===== config.mk =====
export PLATFORM = asap7
export DESIGN_NAME = count_ctrl_flat
export DESIGN_NICKNAME = d
export VERILOG_FILES = /design/src/rtl/count_ctrl_if.sv /design/src/rtl/count_ctrl.sv /design/src/flat_wrapper.sv
export SDC_FILE = /design/constraint.sdc
export NUM_CORES = 1
export LEC_CHECK = 0
export BUFFER_PORTS_ARGS = -buffer_cell BUFx4_ASAP7_75t_R
export CORE_MARGIN = 1.2
export CORE_UTILIZATION = 50
export CORNER = TC
export DETAILED_ROUTE_END_ITERATION = 7
export GPL_ROUTABILITY_DRIVEN = 0
export GPL_TIMING_DRIVEN = 0
export PLACE_DENSITY = 0.73
export SLEW_MARGIN = 10
export SYNTH_ARGS = -nofsm -noshare
export SYNTH_HDL_FRONTEND = slang
export SYNTH_SLANG_ARGS = --single-unit

===== constraint.sdc =====
# times in ps, capacitances in fF
create_clock -name clk -period 360 [get_ports clk]
set_clock_uncertainty 10 [all_clocks]
set_input_delay 36 -clock clk [delete_from_list [all_inputs] [get_ports clk]]
set_output_delay 36 -clock clk [all_outputs]
set_load 3 [all_outputs]

===== src/rtl/count_ctrl_if.sv =====
// Bundles the push-buttons, switches, preload bus and status outputs of count_ctrl.
// The master side (board / testbench) drives the controls; the slave side is the counter.
interface count_ctrl_if;
    logic       btn_start;
    logic       btn_pause;
    logic       btn_clear;
    logic       up_dn;
    logic       mode_wrap;
    logic       ld_en;
    logic [3:0] ld_val;
    logic [3:0] cnt;
    logic [1:0] state;
    logic       tick;
    logic       done;

    modport master (
        output btn_start, btn_pause, btn_clear, up_dn, mode_wrap, ld_en, ld_val,
        input  cnt, state, tick, done
    );

    modport slave (
        input  btn_start, btn_pause, btn_clear, up_dn, mode_wrap, ld_en, ld_val,
        output cnt, state, tick, done
    );
endinterface


===== src/rtl/count_ctrl.sv =====
// 4-bit up/down counter with start/pause/clear push-buttons and a clock divider.
// The counter steps once every DIV clocks while running; it either wraps at
// 15/0 or stops there and reports done. Buttons are synchronized and edge-detected.
module count_ctrl #(
    parameter int DIV = 50000000
) (
    input logic         clk,
    input logic         rst,
    count_ctrl_if.slave bus
);

    typedef enum logic [1:0] {
        IDLE  = 2'b00,
        RUN   = 2'b01,
        PAUSE = 2'b10,
        DONE  = 2'b11
    } state_t;

    localparam logic [26:0] DIV_LAST = 27'(DIV - 1);

    state_t      state_q, state_d;
    logic [3:0]  cnt_q, cnt_d;
    logic [26:0] div_q, div_d;
    logic        done_q;

    // bit 0: first sync stage, bit 1: second sync stage, bit 2: previous value
    logic [2:0]  start_sync, pause_sync, clear_sync;

    logic start_raw, pause_raw, clear_raw;
    logic start_p, pause_p, clear_p;
    logic tick_int, at_term;

    // Two-flop synchronizers plus a history flop for each button
    always_ff @(posedge clk or negedge rst) begin
        if (!rst) begin
            start_sync <= 3'b000;
            pause_sync <= 3'b000;
            clear_sync <= 3'b000;
        end else begin
            start_sync <= {start_sync[1:0], bus.btn_start};
            pause_sync <= {pause_sync[1:0], bus.btn_pause};
            clear_sync <= {clear_sync[1:0], bus.btn_clear};
        end
    end

    assign start_raw = start_sync[1] & ~start_sync[2];
    assign pause_raw = pause_sync[1] & ~pause_sync[2];
    assign clear_raw = clear_sync[1] & ~clear_sync[2];

    // Clear beats pause beats start; the losers are dropped for that cycle
    assign clear_p = clear_raw;
    assign pause_p = pause_raw & ~clear_raw;
    assign start_p = start_raw & ~clear_raw & ~pause_raw;

    // Tick is gated by RUN so a divider frozen at its last value in PAUSE stays quiet
    assign tick_int = (state_q == RUN) && (div_q == DIV_LAST);
    assign at_term  = bus.up_dn ? (cnt_q == 4'hF) : (cnt_q == 4'h0);

    // State register
    always_ff @(posedge clk or negedge rst) begin
        if (!rst) begin
            state_q <= IDLE;
        end else begin
            state_q <= state_d;
        end
    end

    // Next-state, next-count and next-divider decisions
    always_comb begin
        state_d = state_q;
        cnt_d   = cnt_q;
        div_d   = div_q;
        if (clear_p) begin
            state_d = IDLE;
            cnt_d   = 4'h0;
            div_d   = 27'd0;
        end else begin
            case (state_q)
                IDLE: begin
                    div_d = 27'd0;
                    if (bus.ld_en) begin
                        cnt_d = bus.ld_val;
                    end
                    if (start_p) begin
                        state_d = RUN;
                    end
                end
                RUN: begin
                    div_d = (div_q == DIV_LAST) ? 27'd0 : div_q + 27'd1;
                    if (tick_int) begin
                        if (!at_term) begin
                            cnt_d = bus.up_dn ? cnt_q + 4'd1 : cnt_q - 4'd1;
                        end else if (bus.mode_wrap) begin
                            cnt_d = bus.up_dn ? 4'h0 : 4'hF;
                        end else begin
                            state_d = DONE;
                        end
                    end
                    if (pause_p && state_d == RUN) begin
                        state_d = PAUSE;
                    end
                end
                PAUSE: begin
                    if (start_p) begin
                        state_d = RUN;
                    end
                end
                DONE: begin
                    div_d = 27'd0;
                end
                default: begin
                    state_d = IDLE;
                end
            endcase
        end
    end

    // Count, divider and done flag registers
    always_ff @(posedge clk or negedge rst) begin
        if (!rst) begin
            cnt_q  <= 4'h0;
            div_q  <= 27'd0;
            done_q <= 1'b0;
        end else begin
            cnt_q  <= cnt_d;
            div_q  <= div_d;
            done_q <= (state_d == DONE);
        end
    end

    assign bus.cnt   = cnt_q;
    assign bus.state = state_q;
    assign bus.tick  = tick_int;
    assign bus.done  = done_q;

endmodule


===== src/flat_wrapper.sv =====
// flat-port wrapper written by rule: the top's interface ports become plain ports
module count_ctrl_flat 
#(
    parameter int DIV = 50000000
)
  (clk, rst, bus_btn_start, bus_btn_pause, bus_btn_clear, bus_up_dn, bus_mode_wrap, bus_ld_en, bus_ld_val, bus_cnt, bus_state, bus_tick, bus_done);
  count_ctrl_if bus_i ();
  input logic clk;
  input logic rst;
  input wire logic [$bits(bus_i.btn_start)-1:0] bus_btn_start;
  input wire logic [$bits(bus_i.btn_pause)-1:0] bus_btn_pause;
  input wire logic [$bits(bus_i.btn_clear)-1:0] bus_btn_clear;
  input wire logic [$bits(bus_i.up_dn)-1:0] bus_up_dn;
  input wire logic [$bits(bus_i.mode_wrap)-1:0] bus_mode_wrap;
  input wire logic [$bits(bus_i.ld_en)-1:0] bus_ld_en;
  input wire logic [$bits(bus_i.ld_val)-1:0] bus_ld_val;
  output wire logic [$bits(bus_i.cnt)-1:0] bus_cnt;
  output wire logic [$bits(bus_i.state)-1:0] bus_state;
  output wire logic [$bits(bus_i.tick)-1:0] bus_tick;
  output wire logic [$bits(bus_i.done)-1:0] bus_done;
  assign bus_i.btn_start = bus_btn_start;
  assign bus_i.btn_pause = bus_btn_pause;
  assign bus_i.btn_clear = bus_btn_clear;
  assign bus_i.up_dn = bus_up_dn;
  assign bus_i.mode_wrap = bus_mode_wrap;
  assign bus_i.ld_en = bus_ld_en;
  assign bus_i.ld_val = bus_ld_val;
  assign bus_cnt = bus_i.cnt;
  assign bus_state = bus_i.state;
  assign bus_tick = bus_i.tick;
  assign bus_done = bus_i.done;
  count_ctrl #(.DIV(DIV)) u_core (.clk(clk), .rst(rst), .bus(bus_i));
endmodule

===== asap7_excerpts/config.mk =====
# Some lines of asap7/config.mk
# A value set with ?= is a default, which the design's own settings replace.
export DONT_USE_CELLS          = *x1p*_ASAP7* *xp*_ASAP7*
export DONT_USE_CELLS          += SDF* ICG*
export PLACE_DENSITY ?= 0.60
export MIN_ROUTING_LAYER       ?= M2
export MIN_CLK_ROUTING_LAYER   ?= M4
export MAX_ROUTING_LAYER       ?= M7

===== asap7_excerpts/tech.lef =====
# Some lines of asap7/lef/asap7_tech_1x_201209.lef
LAYER M2
  TYPE ROUTING ;
  DIRECTION HORIZONTAL ;
  WIDTH 0.018 ;
  PITCH 0.045 0.036 ;
END M2
LAYER M3
  TYPE ROUTING ;
  DIRECTION VERTICAL ;
  PITCH 0.036 ;
  WIDTH 0.018 ;
END M3
LAYER M4
  TYPE ROUTING ;
  DIRECTION HORIZONTAL ;
  PITCH 0.048 ;
  WIDTH 0.024 ;
END M4
LAYER M5
  TYPE ROUTING ;
  DIRECTION VERTICAL ;
  PITCH 0.048 ;
  WIDTH 0.024 ;
END M5
LAYER M6
  TYPE ROUTING ;
  DIRECTION HORIZONTAL ;
  PITCH 0.064 ;
  WIDTH 0.032 ;
END M6
LAYER M7
  TYPE ROUTING ;
  DIRECTION VERTICAL ;
  PITCH 0.064 ;
  WIDTH 0.032 ;
  TYPE ROUTING ;
  DIRECTION VERTICAL ;
END M7
# Some lines of asap7/lef/asap7sc7p5t_28_R_1x_220121a.lef
SITE asap7sc7p5t
  CLASS CORE ;
  SIZE 0.054 BY 0.270 ;
END asap7sc7p5t

===== asap7_excerpts/setRC.tcl =====
# Some lines of asap7/setRC.tcl
# kohm/um and fF/um, for estimates until the routed wires are extracted.
set_layer_rc -layer M2 -resistance 4.62311E-02 -capacitance 1.84542E-01
set_layer_rc -layer M3 -resistance 3.63251E-02 -capacitance 1.53955E-01
set_layer_rc -layer M4 -resistance 2.03083E-02 -capacitance 1.89434E-01
set_layer_rc -layer M5 -resistance 1.93005E-02 -capacitance 1.71593E-01
set_layer_rc -layer M6 -resistance 1.18619E-02 -capacitance 1.76146E-01
set_layer_rc -layer M7 -resistance 1.25311E-02 -capacitance 1.47030E-01
set_wire_rc -signal -resistance 3.23151E-02 -capacitance 1.73323E-01
set_wire_rc -clock -resistance 5.13971E-02 -capacitance 1.44549E-01

===== asap7_excerpts/cells.lib =====
/* Parts of the Liberty data used for synthesis and timing (excerpt, values as in the source). It
   holds, for a selection of cell families, the type with the most instances after synthesis of the
   first run. Some cells of the worst setup path after layout of the first run are included. Delay
   tables are given for some arcs of that path. Where several tables fit an arc's edges, the slowest
   sets its delay; tables that set no delay on this path are left out. Units and nominal conditions,
   the same in each file, are given once. Other cells, attributes and tables are omitted. */
/* asap7/lib/NLDM/asap7sc7p5t_INVBUF_RVT_TT_nldm_220122.lib.gz */
library (asap7sc7p5t_INVBUF_RVT_TT_nldm_211120) {
  delay_model : table_lookup;
  capacitive_load_unit (1,ff);
  leakage_power_unit : "1pW";
  time_unit : "1ps";
  voltage_unit : "1V";
  nom_temperature : 25;
  nom_voltage : 0.7;
  operating_conditions (PVT_0P7V_25C) {
    process : 1;
    temperature : 25;
    voltage : 0.7;
  }
  cell (INVx1_ASAP7_75t_R) {
    area : 0.04374;
    leakage_power () {
      value : 51.1588;
    }
    pin (Y) {
      direction : output;
      function : "!A";
    }
    pin (A) {
      direction : input;
      capacitance : 0.619928;
    }
  }
}
/* asap7/lib/NLDM/asap7sc7p5t_SEQ_RVT_TT_nldm_220123.lib */
library (asap7sc7p5t_SEQ_RVT_TT_nldm_220123) {
  cell (DFFASRHQNx1_ASAP7_75t_R) {
    area : 0.37908;
    leakage_power () {
      value : 288.555;
    }
    pin (QN) {
      direction : output;
      function : "IQN";
    }
    pin (CLK) {
      direction : input;
      capacitance : 0.462899;
    }
    pin (D) {
      direction : input;
      capacitance : 0.561679;
    }
    pin (RESETN) {
      direction : input;
      capacitance : 0.73979;
    }
    pin (SETN) {
      direction : input;
      capacitance : 1.07945;
    }
    ff (IQN,IQNN) {
      clear : "!SETN";
      clocked_on : "CLK";
      next_state : "!D";
      preset : "!RESETN";
    }
  }
}
/* asap7/lib/NLDM/asap7sc7p5t_SIMPLE_RVT_TT_nldm_211120.lib.gz */
library (asap7sc7p5t_SIMPLE_RVT_TT_nldm_211120) {
  lu_table_template (delay_template_7x7_x1) {
    variable_1 : input_net_transition;
    variable_2 : total_output_net_capacitance;
  }
  cell (AND2x2_ASAP7_75t_R) {
    area : 0.08748;
    pin (Y) {
      direction : output;
      function : "(A * B)";
      timing () {
        related_pin : "B";
        timing_sense : positive_unate;
        timing_type : combinational;
        cell_rise (delay_template_7x7_x1) {
          index_1 ("5, 10, 20, 40, 80, 160, 320");
          index_2 ("1.44, 2.88, 5.76, 11.52, 23.04, 46.08, 92.16");
          values ( \
            "19.3874, 22.9997, 29.2926, 41.028, 63.9819, 109.645, 200.823", \
            "21.042, 24.6474, 30.9179, 42.684, 65.5665, 111.298, 202.421", \
            "24.0901, 27.6689, 33.958, 45.7099, 68.6626, 114.338, 205.529", \
            "29.1856, 32.8519, 39.2134, 50.9233, 73.883, 119.549, 210.757", \
            "35.9253, 39.6315, 46.0417, 57.8838, 80.9535, 126.654, 217.862", \
            "44.7857, 48.6958, 55.1477, 66.9493, 90.0904, 136.087, 227.247", \
            "55.5272, 59.9823, 66.7524, 78.5316, 101.355, 147.208, 238.648" \
          );
        }
      }
    }
    pin (A) {
      direction : input;
      capacitance : 0.483326;
    }
    pin (B) {
      direction : input;
      capacitance : 0.526322;
    }
  }
  cell (AND3x1_ASAP7_75t_R) {
    area : 0.08748;
    leakage_power () {
      value : 100.76;
    }
    pin (Y) {
      direction : output;
      function : "(A * B * C)";
    }
    pin (A) {
      direction : input;
      capacitance : 0.589755;
    }
    pin (B) {
      direction : input;
      capacitance : 0.553015;
    }
    pin (C) {
      direction : input;
      capacitance : 0.55229;
    }
  }
  cell (OR5x1_ASAP7_75t_R) {
    area : 0.11664;
    pin (Y) {
      direction : output;
      function : "(A) + (B) + (C) + (D) + (E)";
      timing () {
        related_pin : "E";
        timing_sense : positive_unate;
        timing_type : combinational;
        cell_fall (delay_template_7x7_x1) {
          index_1 ("5, 10, 20, 40, 80, 160, 320");
          index_2 ("0.72, 1.44, 2.88, 5.76, 11.52, 23.04, 46.08");
          values ( \
            "45.4282, 49.9858, 57.2298, 69.0952, 89.6148, 127.793, 202.651", \
            "46.5301, 51.051, 58.3369, 70.1981, 90.7104, 128.885, 203.747", \
            "48.4148, 52.9409, 60.2208, 72.0801, 92.6114, 130.787, 205.631", \
            "51.6454, 56.1852, 63.4548, 75.3126, 95.836, 134.026, 208.878", \
            "56.4926, 61.1164, 68.4875, 80.4544, 101.062, 139.182, 214.048", \
            "62.7173, 67.5539, 75.1443, 87.3886, 108.389, 146.953, 221.826", \
            "71.0968, 76.2651, 84.3625, 97.1768, 118.579, 157.382, 232.573" \
          );
        }
      }
    }
    pin (A) {
      direction : input;
      capacitance : 0.516661;
    }
    pin (B) {
      direction : input;
      capacitance : 0.469667;
    }
    pin (C) {
      direction : input;
      capacitance : 0.468006;
    }
    pin (D) {
      direction : input;
      capacitance : 0.468636;
    }
    pin (E) {
      direction : input;
      capacitance : 0.505944;
    }
  }
  cell (XOR2x2_ASAP7_75t_R) {
    area : 0.16038;
    pin (Y) {
      direction : output;
      function : "(A * !B) + (!A * B)";
      timing () {
        related_pin : "A";
        timing_sense : negative_unate;
        timing_type : combinational;
        when : "B";
        cell_rise (delay_template_7x7_x1) {
          index_1 ("5, 10, 20, 40, 80, 160, 320");
          index_2 ("1.44, 2.88, 5.76, 11.52, 23.04, 46.08, 92.16");
          values ( \
            "32.1664, 35.9781, 42.4961, 54.3811, 77.389, 123.055, 214.219", \
            "33.7981, 37.603, 44.1245, 56.008, 79.0165, 124.686, 215.851", \
            "37.0541, 40.8184, 47.3287, 59.2474, 82.2672, 127.932, 219.091", \
            "42.2355, 46.0374, 52.5525, 64.4496, 87.4534, 133.127, 224.293", \
            "49.7168, 53.4988, 60.0022, 71.8853, 94.9062, 140.581, 231.742", \
            "60.4818, 64.2792, 70.7983, 82.6947, 105.759, 151.316, 242.581", \
            "75.8531, 79.6903, 86.2592, 98.2232, 121.258, 166.924, 257.978" \
          );
        }
      }
    }
    pin (A) {
      direction : input;
      capacitance : 0.920837;
    }
    pin (B) {
      direction : input;
      capacitance : 0.972031;
    }
  }
}

The excerpt's cells in the synthesized netlist of the first run
{"lib_cell": "DFFASRHQNx1", "count": 43, "area_um2": 16.300}
{"lib_cell": "INVx1", "count": 20, "area_um2": 0.875}
{"lib_cell": "AND3x1", "count": 19, "area_um2": 1.662}
{"lib_cell": "AND2x2", "count": 12, "area_um2": 1.050}
{"lib_cell": "OR5x1", "count": 7, "area_um2": 0.816}
{"lib_cell": "XOR2x2", "count": 5, "area_um2": 0.802}
{"lib_cell": "types not in the excerpt (24)", "count": 117, "area_um2": 11.824}
{"lib_cell": "total", "count": 223, "area_um2": 33.330}

Cell delays on the worst setup path of the routed design of the first run
Loads are pin plus wire capacitance. Wire resistance can move a delay away from a plain table lookup.
{"block": "layout_path_start", "kind": "register to register", "launch_clock_arrival_ps": 54.5}
{"lib_cell": "DFFASRHQNx1", "arc": "CLK -> QN", "edges": "rise -> fall", "wire_delay_in_ps": 0.0, "input_transition_ps": 37.7, "fanout": 2, "load_cap_fF": 1.40, "arc_delay_ps": 67.9, "out_arrival_ps": 122.3}
{"lib_cell": "OR3x1", "arc": "C -> Y", "edges": "fall -> fall", "wire_delay_in_ps": 0.1, "input_transition_ps": 27.3, "fanout": 3, "load_cap_fF": 2.10, "arc_delay_ps": 38.7, "out_arrival_ps": 161.2}
{"lib_cell": "OR4x1", "arc": "B -> Y", "edges": "fall -> fall", "wire_delay_in_ps": 0.3, "input_transition_ps": 22.0, "fanout": 4, "load_cap_fF": 2.86, "arc_delay_ps": 48.4, "out_arrival_ps": 209.9}
{"lib_cell": "OR5x1", "arc": "E -> Y", "edges": "fall -> fall", "wire_delay_in_ps": 0.5, "input_transition_ps": 29.6, "fanout": 4, "load_cap_fF": 3.28, "arc_delay_ps": 63.3, "out_arrival_ps": 273.6}
{"lib_cell": "OR4x1", "arc": "B -> Y", "edges": "fall -> fall", "wire_delay_in_ps": 0.3, "input_transition_ps": 35.4, "fanout": 5, "load_cap_fF": 4.69, "arc_delay_ps": 58.5, "out_arrival_ps": 332.3}
{"lib_cell": "XOR2x2", "arc": "A -> Y", "edges": "fall -> rise", "wire_delay_in_ps": 0.6, "input_transition_ps": 43.4, "fanout": 1, "load_cap_fF": 0.69, "arc_delay_ps": 40.9, "out_arrival_ps": 373.8}
{"lib_cell": "AND2x2", "arc": "B -> Y", "edges": "rise -> rise", "wire_delay_in_ps": 0.1, "input_transition_ps": 9.9, "fanout": 1, "load_cap_fF": 0.66, "arc_delay_ps": 19.0, "out_arrival_ps": 392.9}
{"block": "layout_path_end", "t_arrival_ps": 393.0, "required_ps": 389.7, "setup_slack_ps": -3.3}

==> results.yml, run 1 <==
run_status:
  outcome: "complete, but fails checks"
  violations: "negative setup slack"
final_layout:
  fillers: 336
  area_delta_synth_final_pct: 25.7
  final_cell_mix: "43 x DFFASRHQNx1, 43 x TIEHIx1, 20 x INVx1"
  multi_input_area_um2: 15.1
  design_area_um2: 41.9
  ff_latch_area_um2: 16.3
  nNetsFinal: 330
  n_antenna_cell: 0
  drive_gt1_share_pct: 32.8
power_and_ir_drop:
  power_frac_comb_pct: 34.5
  pwr_density_cell_mw_per_mm2: 6110
  swShare_pct: 37.0
  pwr-share-seq_pct: 41.3
  p_total_w: 0.000256
  p_int_w: 0.000161
  vdd_ir_drop_max_mv: 1.65
  p_clk_share_pct: 24.2
  p_sw_w: 0.0000947
  p_leak_nw: 31.9
grt:
  grt_pass1_wl_um: 965
  grt_pass1_vias: 2137
  grt_max_degree: 44
  track_usage_pct: 6.62
  grt_overflow: 0
detailed_routing:
  drt-total-wl_um: 589
  wl_per_cell_um: 1.57
  drtIter0Drc: 104
  ant_nets: 0
  vias_per_cell: 6.38
  vias: 2392
  firstDrtPassIters: 3
  drc_errors: 0
logic_synthesis:
  netlist_instances: 223
  synth-main-ff-cell: "DFFASRHQNx1"
  yosysWarnings: 1
  synth_area_um2: 33.3
  ys_types: 30
  ys_async_sr_fraction_pct: 100
  synth_top_area_cell: "DFFASRHQNx1"
  synth_top_area_share_pct: 48.9
  syn_avg_cell_area_um2: 0.149
  synth_area_leaders: "DFFASRHQNx1 49%, AND3x1 5.0%, NAND2x1 5.0%"
  ys_seq_area_share_pct: 48.9
  ys_seq_elements: 43
die:
  coreArea_um2: 63.4
  die_w_um: 10.6
  io_pins: 20
  dieArea_um2: 112
  rows: 29
  die_h_um: 10.6
  initial_core_util_pct: 52.6
place:
  place_hpwl_um: 404
  dpl-instance-area_um2: 38.8
  io_buffer_count: 19
  post-place-ws_ps: -26.0
timing:
  fin_crit_sh_pct: 101
  final_max_slew_viol_count: 0
  finalSetupViolCount: 3
  tightest_slew_ps: 106
  fmax_mhz: 2750
  slew_headroom_pct: 66.9
  finalHoldViolCount: 0
  fin_crit_ps: 363
  whs_ps: 5.88
  rsz0062_at_grt: "true"
  timing.final.ws_setup_ps: -3.26
worst_setup_path:
  critPathRequiredTime_ps: 390
  end_kind: "register"
  worstPathMaxFanout: 5
  arrival_ps: 393
  startpoint_type: "register"
  crit_type: "reg -> reg"
hold_path:
  hold_path_class: "in -> reg"
clock_network:
  htree_levels: 2
  clkSinkCount: 43
  root_buffer: "BUFx2"
  cts_tree: "built"
  clk_pin_slew_ps: 38
  numCtsBuffers: 5
  cts_buffer_depth: 2
  clock_latency_ps: 55
job:
  maxCapViolCount: 0
-- layer usage --
metal	track usage, %	up-vias	wire, um
M7	0	-	0
M1	-	921	-
M5	1.96	0	13
M4	1.67	16	44
M3	12.5	127	287
M2	16.2	1328	243
M6	0	0	0
-- per-stage QoR --
stage | util (%) | setup TNS [ps] | instances
3_3_place_gp | 61.2 | -359 | 342
2_1_floorplan | - | -20.5 | 265
3_5_place_dp | 61.2 | -341 | 342
6_report | 66.0 | -4.30 | 375
4_1_cts | 64.9 | -3.10 | 370
5_1_grt | 66.0 | -67.2 | 375
-- state kept, by name (all words and copies together) (netlist names) --
signal,cells
u_core.clear_sync,3
u_core.bus.state,2
u_core.bus.done,1
u_core.div_q,27
u_core.pause_sync,3
u_core.bus.cnt,4
u_core.start_sync,3
-- critical path, stage by stage, from the launching register on --
cell and delay, ps:
DFFASRHQNx1 68, OR3x1 39, OR4x1 48, OR5x1 63, OR4x1 58, XOR2x2 41, AND2x2 19
-- timing repair --
item	4_1_cts	5_1_grt
gates cloned	0	1
endpoints found under the setup margin	25	25
resized for setup	6	4
setup buffers	13	4
endpoints found under the hold margin	46	0
hold buffers	9	0
pin swaps	7	7
-- final timing paths --
path	start	to	slack [ps]	depth (start not counted)
max	u_core.div_q[2]	u_core.div_q[19]	-3	6
min	bus_btn_clear	u_core.clear_sync[0]	6	3
max reg2reg	u_core.div_q[2]	u_core.div_q[19]	-3	6
min reg2reg	u_core.clear_sync[0]	u_core.clear_sync[1]	36	1
max in group asynchronous	rst	u_core.pause_sync[0]	262	4
min in group asynchronous	rst	u_core.start_sync[0]	11	3
-- logic make-up after synthesis --
group	after synthesis	synth area share [%]
XOR/XNOR	8	3.85
AO/OA/AOI/OAI	38	12.8
adder cells (fa/ha/maj)	1	0.612
other	1	0.131
buffers and inverters	30	5.56
flip-flops	43	48.9
AND/OR/NAND/NOR	102	28.1
-- synthesized netlist by cell type (all sizes together), types with 2 or more instances --
library cell / count
NAND2: 19
BUF: 9
OAI21: 10
OR2: 7
OR5: 7
INV: 21
AND4: 6
AND3: 20
AO32: 2
AND2: 12
DFFASRHQN: 43
XOR2: 5
OA22: 2
OA21: 4
XNOR2: 3
OR4: 10
NOR2: 7
OA211: 7
OR3: 14
AO21: 10
-- layout make-up --
| cell class | instances | area share [%] |
|---|---|---|
| timing repair buffer | 46 | 10.1 |
| sequential | 43 | 38.9 |
| inverter | 21 | 2.30 |
| multi-input combinational | 149 | 36.1 |
| clock buffer | 6 | 1.04 |
| buffer | 8 | 2.85 |
| clock inverter | 1 | 0.174 |
| tie | 43 | 4.49 |
| tap | 58 | 4.04 |
-- power groups by stage --
stage          logic [W]  registers, W  clock network, W
5_1_grt        0.0000928      0.000106         0.0000665
6_report       0.0000882      0.000106         0.0000618
3_3_place_gp   0.0000786      0.000110                 0
3_5_place_dp   0.0000787      0.000110                 0
4_1_cts        0.0000837      0.000106         0.0000631
2_1_floorplan  0.0000586      0.000109                 0
Power figures use the tool's default switching activity.
==> inputs of run 2 (changes only) <==
- PLACE_DENSITY: 0.73 -> 0.82
==> run 2 against run 1 <==
  * The flow still finishes with violations (negative setup slack)
  * Combinational power grew 7.0%
  * Sequential share of layout area decreased by 0.70 points
  * Cell count rose by 0.53%
  * Clock power up 8.4%
  * Core utilization up 1.2 points
  * Flip-flop and latch count unchanged
  * Sequential power barely moved
  * Critical path depth fell by 1
  * Routed wire length increased by 6.3%
==> results.yml, run 2 (synthesis gave the netlist of run 1 again) <==
final_layout:
  drive_gt1_share_pct: 33.5
  design_area_um2: 42.7
  largest_reg_flops: 27
  final_cell_mix: "43 x DFFASRHQNx1, 43 x TIEHIx1, 20 x INVx1, 19 x NAND2x1, 19 x AND3x1"
  nNetsFinal: 331
  fin_cells: 377
  regMostFlops: "u_core.div_q"
  n_antenna_cell: 0
  area_delta_synth_final_pct: 28.0
worst_setup_path:
  crit_type: "reg -> out"
  worstPathMaxFanout: 3
  startpoint_type: "register"
  arrival_ps: 327
  critPathSlowestCell: "DFFASRHQNx1"
  end_kind: "output port"
  crit_path_frequent_cell: "OR5x1"
  cpPeakStageDelay_ps: 77
  reg2reg_from: "u_core.div_q[21]"
  crit_path_cell_trace: "OR5x1 -> OR5x1 -> OR4x1 -> NOR2x1 -> BUFx6f"
  crit_start: "u_core.div_q[21]"
  critPathRequiredTime_ps: 314
clock_network:
  clk_pin_slew_ps: 42
  clock_latency_ps: 57
  cts_buffer_depth: 2
  htree_levels: 2
  numCtsBuffers: 5
  clkSinkCount: 43
  root_buffer: "BUFx2"
  cts_tree: "built"
die:
  die_w_um: 10.6
  die_h_um: 10.6
  initial_core_util_pct: 52.6
  coreArea_um2: 63.4
  dieArea_um2: 112
  io_pins: 20
  rows: 29
timing:
  slew_headroom_pct: 59.3
  final_max_slew_viol_count: 0
  fmax_mhz: 2680
  timing.final.ws_setup_ps: -13.4
  fin_crit_sh_pct: 104
  tightest_slew_ps: 130
  rsz0062_at_grt: "true"
  fin_crit_ps: 373
  setup-tns-final_ps: -179
  finalHoldViolCount: 0
  finalSetupViolCount: 28
grt:
  grt_pass1_wl_um: 1010
  track_usage_pct: 6.89
  groute.layer.m3.usage_pct: 14.4
  use_m2_pct: 15.5
  m4_usage_pct: 1.82
  grt_pass1_vias: 2204
  busiest_layer: "M2"
  grt_overflow: 0
  grt_max_degree: 32
detailed_routing:
  drt-m2-wl_um: 225
  wl_per_cell_um: 1.66
  drtIter0Drc: 35
  ant_nets: 0
  drt-total-wl_um: 626
  vias: 2428
  firstDrtPassIters: 4
  wl_m4_um: 64
  drc_errors: 0
  m3WireLength_um: 321
  vias_per_cell: 6.44
run_status:
  violations: "negative setup slack"
  outcome: "complete, but fails checks"
power_and_ir_drop:
  p_total_w: 0.000267
  p_leak_nw: 33.2
  vdd_ir_drop_max_mv: 2.30
  pwr_density_cell_mw_per_mm2: 6260
job:
  maxCapViolCount: 0
place:
  dpl-instance-area_um2: 38.8
  io_buffer_count: 19
  place_hpwl_um: 420
  post-place-cells: 342
  post-place-ws_ps: -27.9
hold_path:
  hold_path_class: "in -> reg"
  hp-start: "bus_btn_start"
-- run 2: cell types whose count changed in the layout (fill, tap and decap cells not counted) --
cell    previous run  this run
INVx3              1         2
BUFx3             19        17
AND2x2            12         5
BUFx6f             4         7
AO32x2             0         1
INVx4              1         2
AO32x1             2         1
AND2x4             0         7
BUFx2             17        16
-- run 2: metrics by stage --
step | util, % | hold WS (ps)
after floorplan | - | 4.84
after global placement | 61.2 | 36.7
after detailed placement | 61.2 | 37.5
after CTS | 66.5 | 2.96
after global routing | 67.3 | 0.0330
final | 67.3 | 3.11
-- run 2: final cells by class --
cell class              count  area (um2)
fillers                   332        20.8
flip-flops and latches     43        16.3
multi-input cells         149        15.6
repair buffers             48        4.55
tie cells                  43        1.88
well taps                  58        1.69
plain buffers               7        1.12
inverters                  21       0.962
clock buffers               5       0.365
clock inverters             3       0.233
-- run 2: worst max-delay path: cells and delay by family, from the launching register on --
kind	cells	cell delay (ps)
buffers and inverters	1	20
and+or+nand+nor	4	173
DFF	1	77
-- run 2: timing repair --
| item | CTS | global route |
|---|---|---|
| resized for setup | 18 | 6 |
| pin swaps | 15 | 7 |
| hold endpoints to repair | 46 | 0 |
| setup endpoints to repair | 25 | 29 |
| hold buffers | 10 | 0 |
| gates cloned | 1 | 2 |
| setup buffers | 13 | 4 |
-- run 2: power breakdown --
group	internal (W)	total (W)	switching (W)
combinational	0.0000480	0.0000944	0.0000464
sequential	0.0000988	0.000106	0.00000687
clock	0.0000179	0.0000670	0.0000491
total	0.000165	0.000267	0.000102
-- run 2: path summary, 6_finish.rpt --
path                       depth (start not counted)                   end  slack [ps]
setup reg to reg                                   7       u_core.div_q[5]         -11
setup / recovery                                   5              bus_tick         -13
hold reg to reg                                    1  u_core.clear_sync[1]          35
max in group asynchronous                          5  u_core.pause_sync[1]         234
min in group asynchronous                          4      u_core.div_q[11]          13
hold / removal                                     3  u_core.start_sync[0]           3
-- run 2: per-layer routing --
metal,share of wire (%),vias to the layer above
M7,0,-
M6,0,0
M5,2.4,0
M4,10,17
M3,51,149
M2,36,1339
M1,-,923
==> inputs of run 3 (changes only) <==
- ABC_AREA: unset -> 1
- PLACE_DENSITY: 0.82 -> 0.81
==> run 3 against run 2 <==
  * The run now ends clean
  * Die area rose by 17%
  * Critical path type is now reg -> reg
  * Fmax rose by 8.1%
  * Critical path depth rose by 3
  * Area after synthesis rose by 22%
  * Non-clock buffer count fell by 21
==> results.yml, run 3 <==
run_status:
  outcome: "complete, no violations"
clock_network:
  cts_tree: "built"
  root_buffer: "BUFx2"
  cts_resized: 0
  clock_latency_ps: 60
  postCtsSetupRepairBufs: 0
  cts_buffer_depth: 2
  clk_pin_slew_ps: 50
  htree_levels: 2
  cts_hold_buf: 11
  clkSinkCount: 43
  numCtsBuffers: 5
place:
  io_buffer_count: 19
  place_hpwl_um: 459
  dpl-instance-area_um2: 46.2
  post-place-cells: 407
  post-place-ws_ps: 28.7
power_and_ir_drop:
  p_leak_nw: 33.5
  vdd_ir_drop_max_mv: 2.08
  pwr_density_cell_mw_per_mm2: 6030
  p_total_w: 0.000289
final_layout:
  design_area_um2: 48.0
  ff_latch_area_um2: 16.3
  n_antenna_cell: 0
  final_cell_mix: "43 x DFFASRHQNx1, 43 x TIEHIx1, 38 x INVx1, 36 x NAND2x1, 28 x NOR2x1"
  largest_reg_flops: 27
  area_delta_synth_final_pct: 18.1
  nNetsFinal: 374
  drive_gt1_share_pct: 28.2
  multi_input_area_um2: 21.6
  regMostFlops: "u_core.div_q"
  fillers: 390
  fin_cells: 426
logic_synthesis:
  ys_async_sr_fraction_pct: 100
  synth_top_area_cell: "DFFASRHQNx1"
  netlist_instances: 282
  synth_area_um2: 40.6
  synthTopCellsByCount: "43 x DFFASRHQNx1, 38 x INVx1, 36 x NAND2x1"
  synth_area_leaders: "DFFASRHQNx1 40%, NAND2x1 7.8%, NOR2x1 6.0%"
  yosysWarnings: 1
  synth-main-ff-cell: "DFFASRHQNx1"
  ys_seq_area_share_pct: 40.1
  synth_top_area_share_pct: 40.1
  syn_avg_cell_area_um2: 0.144
  synth_most_common_cell: "DFFASRHQNx1"
  ys_types: 35
  ys_seq_elements: 43
die:
  die_h_um: 11.4
  rows: 32
  dieArea_um2: 130
  coreArea_um2: 77.4
  io_pins: 20
  initial_core_util_pct: 52.4
  die_w_um: 11.4
timing:
  slew_headroom_pct: 43.4
  tightest_slew_ps: 181
  finalSetupViolCount: 0
  final_max_slew_viol_count: 0
  fin_crit_sh_pct: 95.9
  setup-tns-final_ps: 0
  timing.final.ws_setup_ps: 14.7
  rsz0062_at_grt: "false"
  fmax_mhz: 2900
  finalHoldViolCount: 0
  fin_crit_ps: 345
grt:
  grt_overflow: 0
  grt_pass1_vias: 2484
  grt_pass1_wl_um: 1060
  track_usage_pct: 5.95
  grt_max_degree: 44
detailed_routing:
  wl_per_cell_um: 1.40
  vias_per_cell: 5.83
  ant_nets: 0
  drt-total-wl_um: 596
  firstDrtPassIters: 4
  drtIter0Drc: 53
  drt-m2-wl_um: 215
  wl_m4_um: 36
  vias: 2485
  m3WireLength_um: 324
  drc_errors: 0
worst_setup_path:
  end_kind: "register"
  startpoint_type: "register"
  crit_type: "reg -> reg"
  crit_start: "u_core.div_q[2]"
  arrival_ps: 378
  reg2reg_from: "u_core.div_q[2]"
  worstPathMaxFanout: 10
  critPathRequiredTime_ps: 393
job:
  maxCapViolCount: 0
hold_path:
  hold_path_class: "in -> reg"
  hp-start: "bus_ld_val[3]"
## run 3: path summary, 6_finish.rpt
check / endpoint / slack (ps) / cells past startpoint
setup reg to reg: u_core.div_q[7] / 15 / 8
hold / removal: u_core.bus.cnt[3] / 8 / 5
hold reg to reg: u_core.start_sync[1] / 35 / 1
min in group asynchronous: u_core.div_q[22] / 34 / 3
setup / recovery: u_core.div_q[7] / 15 / 8
max in group asynchronous: u_core.div_q[13] / 270 / 3
## run 3: where the power goes
part | internal [W] | leakage, nW | switching [W] | total (W)
Sequential | 0.0000994 | 6.55 | 0.00000815 | 0.000108
Combinational | 0.0000452 | 26.2 | 0.0000609 | 0.000106
Clock | 0.0000204 | 0.765 | 0.0000551 | 0.0000755
Total | 0.000165 | 33.5 | 0.000124 | 0.000289
## run 3: stage by stage
| step | hold slack, ps | util [%] |
|---|---|---|
| 2_1_floorplan | 4.84 | - |
| 3_3_place_gp | 36.9 | 59.7 |
| 3_5_place_dp | 38.1 | 59.7 |
| 4_1_cts | 7.69 | 61.9 |
| 5_1_grt | 5.02 | 61.9 |
| 6_report | 8.07 | 61.9 |
## run 3: area by class of cell
class / count / share of cell area (%)
Buffer: 4 / 1.25
Clock buffer: 5 / 0.760
Clock inverter: 3 / 1.12
Inverter: 44 / 4.38
Multi-Input combinational cell: 190 / 45.0
Sequential cell: 43 / 34.0
Tap cell: 64 / 3.89
Tie cell: 43 / 3.92
Timing Repair Buffer: 30 / 5.72
## run 3: logic make-up (layout without fill, tap and decap cells)
group	Yosys count	after routing	share of synthesized area, %
and+or+nand+nor	138	138	37.5
buffers and inverters	48	86	6.64
DFF	43	43	40.1
AOI/OAI and AO/OA	42	42	11.6
xor gates and xnor gates	9	9	3.55
adders and majority gates	1	1	0.503
other	1	43	0.108
## run 3: routing by layer
layer | GRT usage, % | share of wire [%]
M7 | 0 | 0
M6 | 0 | 0
M5 | 1.67 | 3.2
M4 | 1.55 | 6.0
M3 | 13.2 | 54
M2 | 12.2 | 36
## run 3: critical path: stages (launching register included)
cell and delay, ps:
DFFASRHQNx1 82, NOR2x2 24, NAND3x2 31, NOR2x2 23
NAND2x2 20, NAND2x2 27, NAND2x2 46, BUFx12f 32
AND3x4 26
